--- src/rtl/ascii_number_parser.sv ---
// rtl/ascii_number_parser.sv - streaming ASCII decimal/hex number parser with sticky error flags
//
// Ports:
//   clk, rst_n                       clock, asynchronous active-low reset
//   char_in, char_valid_in,          character stream; char_last_in frames the end
//   char_last_in, char_ready_out     of a number; ready is a registered decode of state
//   mode_hex_in                      radix select, sampled on the first character
//   result_out, result_valid_out,    one result per framed number, held until the
//   result_ready_in                  result handshake
//   err_char_out, err_ovf_out,       sticky flags, valid only with result_valid_out
//   err_len_out
//   busy_out                         high while a number is in progress or pending
module ascii_number_parser #(
    parameter int MAX_DIGITS = 8,
    parameter int OUT_WIDTH  = 32,
    parameter int HEX_EN     = 1
) (
    input  logic                 clk,
    input  logic                 rst_n,
    input  logic [7:0]           char_in,
    input  logic                 char_valid_in,
    input  logic                 char_last_in,
    input  logic                 mode_hex_in,
    output logic                 char_ready_out,
    output logic [OUT_WIDTH-1:0] result_out,
    output logic                 result_valid_out,
    input  logic                 result_ready_in,
    output logic                 err_char_out,
    output logic                 err_ovf_out,
    output logic                 err_len_out,
    output logic                 busy_out
);

    localparam int CW     = $clog2(MAX_DIGITS + 1);
    // Headroom for acc*16 + 15 so the exact step value can be tested for overflow.
    localparam int XW     = OUT_WIDTH + 5;
    localparam bit HEX_ON = (HEX_EN != 0);

    typedef enum logic [1:0] {S_IDLE, S_ACCUM, S_DONE} state_t;

    state_t               state;
    logic [OUT_WIDTH-1:0] acc;
    logic [CW-1:0]        cnt;
    logic                 neg, hex, ec, eo, el;

    logic                 accept, first;
    logic                 b_hex, b_neg, b_ec, b_eo, b_el;
    logic [OUT_WIDTH-1:0] b_acc;
    logic [CW-1:0]        b_cnt;
    logic [OUT_WIDTH-1:0] n_acc, fin;
    logic [CW-1:0]        n_cnt;
    logic                 n_neg, n_ec, n_eo, n_el;
    logic                 is_dig;
    logic [3:0]           dval;
    logic [XW-1:0]        prod;

    assign accept = char_valid_in & char_ready_out;
    assign first  = (state == S_IDLE);

    // The first character of a number starts from a cleared context.
    assign b_hex = first ? (mode_hex_in & HEX_ON) : hex;
    assign b_acc = first ? '0 : acc;
    assign b_cnt = first ? '0 : cnt;
    assign b_neg = first ? 1'b0 : neg;
    assign b_ec  = first ? 1'b0 : ec;
    assign b_eo  = first ? 1'b0 : eo;
    assign b_el  = first ? 1'b0 : el;

    always_comb begin
        is_dig = 1'b0;
        dval   = 4'd0;
        prod   = '0;
        n_acc  = b_acc;
        n_cnt  = b_cnt;
        n_neg  = b_neg;
        n_ec   = b_ec;
        n_eo   = b_eo;
        n_el   = b_el;
        if (char_in >= 8'h30 && char_in <= 8'h39) begin
            is_dig = 1'b1;
            dval   = char_in[3:0];
        end else if (b_hex && ((char_in >= 8'h41 && char_in <= 8'h46) ||
                               (char_in >= 8'h61 && char_in <= 8'h66))) begin
            is_dig = 1'b1;
            dval   = char_in[3:0] + 4'd9;
        end
        if (is_dig) begin
            if (b_cnt == CW'(MAX_DIGITS)) begin
                n_el = 1'b1;
            end else begin
                prod  = {5'b0, b_acc} * (b_hex ? XW'(16) : XW'(10)) + XW'(dval);
                n_acc = prod[OUT_WIDTH-1:0];
                n_cnt = b_cnt + CW'(1);
                if (prod[XW-1:OUT_WIDTH] != '0)
                    n_eo = 1'b1;
            end
        end else if (char_in == 8'h2D && first && !b_hex) begin
            n_neg = 1'b1;
        end else begin
            n_ec = 1'b1;
        end
        fin = n_neg ? (~n_acc + OUT_WIDTH'(1)) : n_acc;
    end

    always_ff @(posedge clk or negedge rst_n) begin
        if (!rst_n) begin
            state            <= S_IDLE;
            char_ready_out   <= 1'b1;
            result_out       <= '0;
            result_valid_out <= 1'b0;
            err_char_out     <= 1'b0;
            err_ovf_out      <= 1'b0;
            err_len_out      <= 1'b0;
            busy_out         <= 1'b0;
            acc              <= '0;
            cnt              <= '0;
            neg              <= 1'b0;
            hex              <= 1'b0;
            ec               <= 1'b0;
            eo               <= 1'b0;
            el               <= 1'b0;
        end else begin
            case (state)
                S_IDLE, S_ACCUM: begin
                    if (accept) begin
                        acc      <= n_acc;
                        cnt      <= n_cnt;
                        neg      <= n_neg;
                        hex      <= b_hex;
                        ec       <= n_ec;
                        eo       <= n_eo;
                        el       <= n_el;
                        busy_out <= 1'b1;
                        if (char_last_in) begin
                            state            <= S_DONE;
                            char_ready_out   <= 1'b0;
                            result_valid_out <= 1'b1;
                            // A number with no digits reports a character error and zero.
                            result_out       <= (n_cnt == '0) ? '0 : fin;
                            err_char_out     <= n_ec | (n_cnt == '0);
                            err_ovf_out      <= n_eo;
                            err_len_out      <= n_el;
                        end else begin
                            state <= S_ACCUM;
                        end
                    end
                end
                S_DONE: begin
                    if (result_ready_in) begin
                        state            <= S_IDLE;
                        char_ready_out   <= 1'b1;
                        result_valid_out <= 1'b0;
                        result_out       <= '0;
                        err_char_out     <= 1'b0;
                        err_ovf_out      <= 1'b0;
                        err_len_out      <= 1'b0;
                        busy_out         <= 1'b0;
                    end
                end
                default: begin
                    state          <= S_IDLE;
                    char_ready_out <= 1'b1;
                end
            endcase
        end
    end

endmodule
--- config.mk ---
export PLATFORM = asap7
export DESIGN_NAME = ascii_number_parser
export DESIGN_NICKNAME = d
export VERILOG_FILES = /design/src/rtl/ascii_number_parser.sv
export SDC_FILE = /design/constraint.sdc
export NUM_CORES = 1
export LEC_CHECK = 0
export ABC_AREA = 1
export BUFFER_PORTS_ARGS = -buffer_cell BUFx2_ASAP7_75t_R
export CORE_ASPECT_RATIO = 1.1
export CORE_MARGIN = 1
export CORE_UTILIZATION = 40
export CORNER = TC
export CTS_BUF_LIST = BUFx16f_ASAP7_75t_R
export DETAILED_ROUTE_END_ITERATION = 6
export PLACE_DENSITY = 0.68
export SYNTH_ARGS = -nofsm -noshare
export SYNTH_HDL_FRONTEND = slang
export SYNTH_SLANG_ARGS = --single-unit
--- constraint.sdc ---
# times in ps, capacitances in fF
create_clock -name clk -period 800 [get_ports clk]
set_input_delay 40 -clock clk [delete_from_list [all_inputs] [get_ports clk]]
set_output_delay 40 -clock clk [all_outputs]
set_load 1 [all_outputs]
==> results of run 1 <==
==> routing by layer <==
layer	track usage (%)	up-vias
M7	0	-
M6	0	0
M5	0.4793	0
M4	1.278	37
M3	19.77	426
M2	18.56	6332
M1	-	4546
==> cell type report <==
class                   count  area (µm²)
clock inverters             6      0.3645
repair buffers             69       5.438
multi-input cells        1018       107.6
clock buffers               9       2.887
flip-flops and latches     81       30.71
well taps                 150       4.374
fillers                  1934       211.1
inverters                 226       10.10
tie cells                  81       3.543
==> layout by cell type (no fill, tap or decap), types with 40 or more instances in the layout <==
master	n
XOR2x2_ASAP7_75t_R	40
AO21x1_ASAP7_75t_R	111
NAND2x1_ASAP7_75t_R	161
AND2x2_ASAP7_75t_R	70
INVx1_ASAP7_75t_R	213
BUFx2_ASAP7_75t_R	51
OAI21x1_ASAP7_75t_R	99
DFFASRHQNx1_ASAP7_75t_R	81
TIEHIx1_ASAP7_75t_R	81
NOR2x1_ASAP7_75t_R	217
AOI21x1_ASAP7_75t_R	104
==> registers in the layout (all words and copies together), names as in the netlist, 2 cells and up <==
signal      flops
acc            32
cnt             4
result_out     32
state           2
==> critical path: cells and delay by family, from the launching register on <==
kind	cells	cell delay [ps]
AOI/OAI and AO/OA	4	111
xor gates and xnor gates	1	37
adders and majority gates	2	106
buffers and inverters	3	87
DFF	1	62
and+or+nand+nor	13	332
==> worst min-delay path by stage <==
stage | to | cells past startpoint | slack (ps)
2_1_floorplan | char_ready_out$_DFFE_PN1P_ | 0 | 13
6_report | state[1]$_DFFE_PN0P_ | 2 | 19
3_3_place_gp | result_out[23]$_DFFE_PN0P_ | 1 | 57
5_1_grt | state[1]$_DFFE_PN0P_ | 2 | 18
4_1_cts | state[1]$_DFFE_PN0P_ | 2 | 18
3_5_place_dp | result_out[25]$_DFFE_PN0P_ | 1 | 58
==> logic make-up after synthesis <==
group                    count (synthesis)
XOR/XNOR                                53
buffers and inverters                  269
AO/OA/AOI/OAI                          386
adder cells (fa/ha/maj)                  4
AND/OR/NAND/NOR                        575
other                                    1
flip-flops                              81
==> what timing repair did <==
item                       CTS  global route
setup buffers                0             2
setup endpoints to repair    0             7
gates resized for setup      0             5
==> report_power, final <==
group	total, mW	switching, mW	leakage [nW]	internal (mW)
logic	0.0367	0.0259	135	0.0106
clock network	0.130	0.0506	4.94	0.0790
registers	0.0838	0.000228	13.9	0.0835
total	0.250	0.0768	154	0.173
==> flow_results.xml, run 1 <==
<?xml version="1.0" encoding="UTF-8"?>
<metrics>
  <group name="sta">
    <metric name="fin_crit" unit="ps">764.9</metric>
    <metric name="fin_ws" unit="ps">35.11</metric>
    <metric name="tns" unit="ps">0</metric>
    <metric name="finalCritPeriodShare" unit="%">95.61</metric>
    <metric name="fmax" unit="GHz">1.307</metric>
    <metric name="final-max-slew-violation-count" unit="">0</metric>
    <metric name="grt_setup_unrepaired" unit="">false</metric>
    <metric name="timing_hold_violations_final" unit="">0</metric>
    <metric name="relSlewSlack" unit="%">23.44</metric>
    <metric name="setup-violations-final" unit="">0</metric>
    <metric name="finalClockSkew" unit="ps">5.846</metric>
    <metric name="fin_hold_ws" unit="ps">19.19</metric>
    <metric name="worstMarginPinSlew" unit="ps">245.0</metric>
  </group>
  <group name="min_path">
    <metric name="min-delay-start" unit="">char_last_in</metric>
    <metric name="timing.hold.worst.class" unit="">in2reg</metric>
  </group>
  <group name="synth">
    <metric name="synthTopCellsByCount" unit="">NOR2x1_ASAP7_75t_R, INVx1_ASAP7_75t_R, NAND2x1_ASAP7_75t_R</metric>
    <metric name="synth-async-reset-ratio" unit="%">100.0</metric>
    <metric name="synth_area_per_cell" unit="µm²">0.1114</metric>
    <metric name="synth-adder-area-share" unit="%">0.4876</metric>
    <metric name="area_share_of_the_largest_cell_type_after_synthesis" unit="%">20.14</metric>
    <metric name="ys_warn_count" unit="">1</metric>
    <metric name="synthesis.instances" unit="">1369</metric>
    <metric name="synth_xor_xnor_area_share" unit="%">5.632</metric>
    <metric name="ys_types" unit="">48</metric>
    <metric name="yosysMostFrequentCell" unit="">NOR2x1_ASAP7_75t_R</metric>
    <metric name="synth_sequential_area_ratio" unit="%">20.14</metric>
    <metric name="synth_comb_area_leader" unit="">simple AND/OR/NAND/NOR gates</metric>
    <metric name="compound_cell_area_share_of_the_yosys_netlist" unit="%">27.80</metric>
    <metric name="synth_seq_cells" unit="">81</metric>
    <metric name="synth_ff_type" unit="">DFFASRHQNx1_ASAP7_75t_R</metric>
    <metric name="synth.cell_area" unit="µm²">152.5</metric>
    <metric name="synth_area_leaders" unit="">DFFASRHQNx1_ASAP7_75t_R, NOR2x1_ASAP7_75t_R, NAND2x1_ASAP7_75t_R</metric>
    <metric name="synth_simple_gate_area_share" unit="%">36.66</metric>
    <metric name="library_cell_with_the_largest_summed_area_after_synthesis" unit="">DFFASRHQNx1_ASAP7_75t_R</metric>
  </group>
  <group name="floorplan">
    <metric name="floorplan.initialDensity" unit="%">40.54</metric>
    <metric name="io_pins" unit="">52</metric>
    <metric name="core_region_area" unit="µm²">376.2</metric>
    <metric name="row_count" unit="">75</metric>
    <metric name="die_area" unit="µm²">463.4</metric>
    <metric name="fp.dieW" unit="µm">20.62</metric>
    <metric name="chipHeight" unit="µm">22.48</metric>
  </group>
  <group name="grt">
    <metric name="grt_pass1_vias" unit="">10500</metric>
    <metric name="grt_remaining_overflow" unit="">0</metric>
    <metric name="grt_pass1_wl" unit="µm">5180</metric>
    <metric name="pin_count_of_the_biggest_net_entering_global_routing" unit="">79</metric>
    <metric name="gr-usage-all-layers" unit="%">8.409</metric>
  </group>
  <group name="worst_setup_path">
    <metric name="timing.rr.end" unit="">result_out[27]$_DFFE_PN0P_</metric>
    <metric name="r2r_cells" unit="">23</metric>
    <metric name="worst_path_slowest_cell" unit="">DFFASRHQNx1_ASAP7_75t_R</metric>
    <metric name="cpMostUsedCell" unit="">NAND3x2_ASAP7_75t_R</metric>
    <metric name="worst-endpoint-arrival" unit="ps">793</metric>
    <metric name="crit_chain" unit="">BUFx5 &gt; NAND3x1 &gt; NAND2x1 &gt; AO32x1 &gt; XOR2x2 &gt; AND2x2 &gt; FAx1 &gt; INVx1 &gt; FAx1 &gt; AND2x2 &gt; AO21x1 &gt; INVx1 &gt; NOR3x1 &gt; NAND3x1 &gt; NOR3x1 &gt; NAND3x2 &gt; NOR3x2 &gt; NAND3x2 &gt; OAI21x1 &gt; NAND3x2 &gt; NOR2x2 &gt; AND2x4 &gt; OAI21x1</metric>
    <metric name="critical_path.max_stage_delay" unit="ps">62</metric>
    <metric name="startpoint_type" unit="">flip-flop</metric>
    <metric name="setup.worst_path.class" unit="">reg2reg</metric>
    <metric name="reg2reg_slack" unit="ps">35</metric>
    <metric name="cp-endpoint" unit="">result_out[27]$_DFFE_PN0P_</metric>
    <metric name="crit_required" unit="ps">828</metric>
    <metric name="worst_r2r_startpoint" unit="">state[1]$_DFFE_PN0P_</metric>
    <metric name="critical_path_endpoint_category" unit="">flip-flop</metric>
    <metric name="worstPathMaxFanout" unit="">17</metric>
    <metric name="crit_start" unit="">state[1]$_DFFE_PN0P_</metric>
  </group>
  <group name="pwr">
    <metric name="p_leak" unit="nW">154.2</metric>
    <metric name="max-vdd-ir-drop" unit="V">0.001597</metric>
    <metric name="p_total" unit="µW">250.0</metric>
    <metric name="power_per_cell_area" unit="nW/µm²">1515</metric>
  </group>
  <group name="cts">
    <metric name="clk_latency" unit="ps">50</metric>
    <metric name="clock_sinks" unit="">81</metric>
    <metric name="clock_tree.buffer_depth" unit="">2</metric>
    <metric name="hold_buf_cts" unit="">0</metric>
    <metric name="cts-buffers-inserted" unit="">9</metric>
    <metric name="cts.htree.levels" unit="">3</metric>
    <metric name="cts_tree" unit="">built</metric>
    <metric name="clk_transition_reported_paths" unit="ps">11</metric>
    <metric name="cts.root.buffer_cell" unit="">BUFx16f_ASAP7_75t_R</metric>
  </group>
  <group name="finish">
    <metric name="postLayoutCoreUtil" unit="%">43.88</metric>
    <metric name="antenna-diode-count" unit="">0</metric>
    <metric name="design.final.nets" unit="">1503</metric>
    <metric name="fraction_of_layout_instances_using_a_drive_strength_above_1" unit="%">18.46</metric>
    <metric name="area_growth" unit="%">8.233</metric>
    <metric name="layout.cell_area.non_filler" unit="µm²">165.0</metric>
    <metric name="post_layout_nonfiller_instances" unit="">1640</metric>
  </group>
  <group name="detailed_routing">
    <metric name="postRouteWirelength" unit="µm">3200</metric>
    <metric name="routed-wl-m4" unit="µm">208</metric>
    <metric name="drt-pass1-iter-count" unit="">4</metric>
    <metric name="remaining_drc_errors" unit="">0</metric>
    <metric name="detailroute.via_count" unit="">11340</metric>
    <metric name="dr.max_layer_used" unit="">M5</metric>
    <metric name="route.detailed.wl_per_inst" unit="µm">1.951</metric>
    <metric name="postRouteAntennaNets" unit="">0</metric>
    <metric name="wl_m2" unit="µm">1175</metric>
    <metric name="first_iter_violations" unit="">175</metric>
    <metric name="avgViaCountPerCell" unit="">6.915</metric>
    <metric name="dr_wl_m3" unit="µm">1791</metric>
  </group>
  <group name="placed_design">
    <metric name="routabilityCongestion" unit="">0.5550</metric>
    <metric name="placed_cells_incl_taps" unit="">1623</metric>
    <metric name="placed_inst_area" unit="µm²">161.5</metric>
    <metric name="input_output_buffers" unit="">51</metric>
    <metric name="detailedPlacementHpwl" unit="µm">2619</metric>
    <metric name="place_worst_setup_slack" unit="ps">27.55</metric>
  </group>
  <group name="job">
    <metric name="max-cap-violations" unit="">0</metric>
  </group>
  <group name="run_status">
    <metric name="result_of_the_run" unit="">finished clean</metric>
  </group>
</metrics>
No activity file was read; power rests on OpenSTA's default activity.
==> inputs of run 2 (changes only) <==
- CTS_CLUSTER_DIAMETER: unset -> 20
- clock period: 800 -> 750 ps (I/O delays scaled with it)
==> run 2 against run 1 <==
Sequential power up 6.6%. Via count grew 1.9%. First-iteration DRC count fell by 6.9%. Highest routed layer unchanged.
==> flow_results.xml, run 2 (synthesis results as in run 1) <==
<?xml version="1.0" encoding="UTF-8"?>
<metrics>
  <group name="run_status">
    <metric name="result_of_the_run" unit="">finished clean</metric>
  </group>
  <group name="detailed_routing">
    <metric name="remaining_drc_errors" unit="">0</metric>
    <metric name="avgViaCountPerCell" unit="">6.856</metric>
    <metric name="route.detailed.wl_per_inst" unit="µm">1.916</metric>
    <metric name="detailroute.via_count" unit="">11550</metric>
    <metric name="drt-pass1-iter-count" unit="">4</metric>
    <metric name="postRouteAntennaNets" unit="">0</metric>
    <metric name="postRouteWirelength" unit="µm">3229</metric>
    <metric name="first_iter_violations" unit="">163</metric>
  </group>
  <group name="job">
    <metric name="max-cap-violations" unit="">0</metric>
  </group>
  <group name="floorplan">
    <metric name="fp.dieW" unit="µm">20.62</metric>
    <metric name="io_pins" unit="">52</metric>
    <metric name="core_region_area" unit="µm²">376.2</metric>
    <metric name="floorplan.initialDensity" unit="%">40.54</metric>
    <metric name="chipHeight" unit="µm">22.48</metric>
    <metric name="row_count" unit="">75</metric>
    <metric name="die_area" unit="µm²">463.4</metric>
  </group>
  <group name="placed_design">
    <metric name="placed_cells_incl_taps" unit="">1632</metric>
    <metric name="routabilityCongestion" unit="">0.5574</metric>
    <metric name="detailedPlacementHpwl" unit="µm">2612</metric>
    <metric name="input_output_buffers" unit="">51</metric>
  </group>
  <group name="sta">
    <metric name="final-max-slew-violation-count" unit="">0</metric>
    <metric name="tns" unit="ps">0</metric>
    <metric name="fin_crit" unit="ps">726.7</metric>
    <metric name="timing_hold_violations_final" unit="">0</metric>
    <metric name="finalClockSkew" unit="ps">4.155</metric>
    <metric name="relSlewSlack" unit="%">21.54</metric>
    <metric name="setup-violations-final" unit="">0</metric>
    <metric name="fmax" unit="GHz">1.376</metric>
    <metric name="worstMarginPinSlew" unit="ps">251.1</metric>
    <metric name="finalCritPeriodShare" unit="%">96.89</metric>
  </group>
  <group name="cts">
    <metric name="hold_buf_cts" unit="">0</metric>
    <metric name="clk_latency" unit="ps">49</metric>
    <metric name="clock_tree.buffer_depth" unit="">2</metric>
    <metric name="clock_sinks" unit="">81</metric>
    <metric name="cts-buffers-inserted" unit="">9</metric>
    <metric name="cts_tree" unit="">built</metric>
    <metric name="clk_transition_reported_paths" unit="ps">11</metric>
    <metric name="cts.root.buffer_cell" unit="">BUFx16f_ASAP7_75t_R</metric>
    <metric name="cts.htree.levels" unit="">3</metric>
  </group>
  <group name="grt">
    <metric name="grt_pass1_wl" unit="µm">5164</metric>
    <metric name="grt_remaining_overflow" unit="">0</metric>
    <metric name="pin_count_of_the_biggest_net_entering_global_routing" unit="">79</metric>
    <metric name="grt_pass1_vias" unit="">10740</metric>
    <metric name="gr-usage-all-layers" unit="%">8.385</metric>
  </group>
  <group name="worst_setup_path">
    <metric name="critical_path_endpoint_category" unit="">flip-flop</metric>
    <metric name="setup.worst_path.class" unit="">reg2reg</metric>
    <metric name="worstPathMaxFanout" unit="">7</metric>
    <metric name="crit_start" unit="">state[0]$_DFFE_PN0P_</metric>
    <metric name="worst_r2r_startpoint" unit="">state[0]$_DFFE_PN0P_</metric>
    <metric name="startpoint_type" unit="">flip-flop</metric>
    <metric name="worst-endpoint-arrival" unit="ps">767</metric>
    <metric name="reg2reg_slack" unit="ps">23</metric>
    <metric name="crit_required" unit="ps">790</metric>
  </group>
  <group name="finish">
    <metric name="design.final.nets" unit="">1547</metric>
    <metric name="multi_input_area" unit="µm²">108.1</metric>
    <metric name="antenna-diode-count" unit="">0</metric>
    <metric name="layout.cells.most_common_list" unit="">NOR2x1_ASAP7_75t_R, INVx1_ASAP7_75t_R, NAND2x1_ASAP7_75t_R</metric>
    <metric name="final_common_cell" unit="">NOR2x1_ASAP7_75t_R</metric>
    <metric name="fraction_of_layout_instances_using_a_drive_strength_above_1" unit="%">21.76</metric>
    <metric name="final-seq-area" unit="µm²">30.71</metric>
    <metric name="post_layout_nonfiller_instances" unit="">1685</metric>
    <metric name="filler_cell_count" unit="">1942</metric>
    <metric name="area_growth" unit="%">11.40</metric>
    <metric name="largest_registers" unit="">acc (32), result_out (32), cnt (4)</metric>
  </group>
  <group name="pwr">
    <metric name="power_per_cell_area" unit="nW/µm²">1609</metric>
    <metric name="max-vdd-ir-drop" unit="V">0.001814</metric>
    <metric name="p_leak" unit="nW">164.8</metric>
  </group>
  <group name="min_path">
    <metric name="timing.hold.worst.class" unit="">in2reg</metric>
    <metric name="min-delay-start" unit="">char_last_in</metric>
  </group>
</metrics>
-- run 2: cell types whose count changed in the layout (fill, tap and decap cells not counted), moves of 2 or more --
cell | before | now
BUFx3_ASAP7_75t_R | 14 | 54
BUFx6f_ASAP7_75t_R | 1 | 8
INVx1_ASAP7_75t_R | 213 | 206
INVx2_ASAP7_75t_R | 16 | 22
NAND2x1_ASAP7_75t_R | 161 | 157
NAND2x2_ASAP7_75t_R | 12 | 16
AO21x1_ASAP7_75t_R | 111 | 109
AO21x2_ASAP7_75t_R | 1 | 3
BUFx4f_ASAP7_75t_R | 2 | 0
-- run 2: worst max-delay path, stage by stage (launching register included) --
cell and delay (ps):
DFFASRHQNx1_ASAP7_75t_R 74, BUFx6f_ASAP7_75t_R 33, NAND3x2_ASAP7_75t_R 14, NAND2x1_ASAP7_75t_R 16, AO32x1_ASAP7_75t_R 39, XOR2x2_ASAP7_75t_R 37, AND2x2_ASAP7_75t_R 23, FAx1_ASAP7_75t_R 57
NOR2x1_ASAP7_75t_R 31, BUFx3_ASAP7_75t_R 27, NAND2x2_ASAP7_75t_R 13, OAI21x1_ASAP7_75t_R 18, NAND2x1_ASAP7_75t_R 23, NAND2x1_ASAP7_75t_R 19, NAND2x1_ASAP7_75t_R 21, NAND2x2_ASAP7_75t_R 18
XOR2x2_ASAP7_75t_R 38, AOI21x1_ASAP7_75t_R 16, NAND2x1_ASAP7_75t_R 31, NOR2x2_ASAP7_75t_R 18, NAND3x2_ASAP7_75t_R 24, OAI21x1_ASAP7_75t_R 23, BUFx3_ASAP7_75t_R 32, BUFx6f_ASAP7_75t_R 18
OA21x2_ASAP7_75t_R 22, AO22x1_ASAP7_75t_R 26
-- run 2: cell type report --
type,instances,area share [%]
well taps,150,2.575
repair buffers,113,5.656
tie cells,81,2.086
inverters,226,6.008
flip-flops and latches,81,18.08
clock buffers,9,1.699
clock inverters,7,0.2747
multi-input cells,1018,63.63
-- run 2: what timing repair did --
action                     CTS  global route
setup buffers                3            34
resized for setup            0            15
setup endpoints to repair    2            10
cloned                       0             0
pin swaps                    4            28
-- run 2: final timing paths --
| kind | endpoint | cells past startpoint |
|---|---|---|
| setup reg to reg | result_out[21]$_DFFE_PN0P_ | 25 |
| setup / recovery | result_out[21]$_DFFE_PN0P_ | 25 |
| hold reg to reg | result_out[23]$_DFFE_PN0P_ | 1 |
| max in group asynchronous | char_ready_out$_DFFE_PN1P_ | 2 |
| min in group asynchronous | acc[24]$_DFFE_PN0P_ | 1 |
| hold / removal | state[1]$_DFFE_PN0P_ | 2 |
-- run 2: power breakdown --
part | internal [mW] | switching (mW) | leakage, nW
Sequential | 0.0891 | 0.000256 | 13.9
Combinational | 0.0141 | 0.0283 | 146
Clock | 0.0852 | 0.0563 | 5.06
-- run 2: stage by stage --
stage	worst slack [ps]	area [µm²]	total power, mW	util [%]	hold slack, ps
after detailed placement	-1.705	162.7	0.1300	43.24	57.90
final	23.31	169.9	0.2733	45.16	18.71
after CTS	1.911	166.3	0.2711	44.21	15.45
after floorplan	8.860	156.0	0.1221	-	10.83
after global placement	5.725	162.7	0.1299	43.24	57.72
after global routing	-3.238	169.9	0.2808	45.16	17.30
-- run 2: layer usage --
metal	up-vias	global-route usage (%)	routed length, µm
M7	-	0	0
M6	0	0	0
M5	0	0.7669	29
M4	40	1.362	242
M3	459	19.61	1789
M2	6420	18.30	1168
M1	4634	-	-
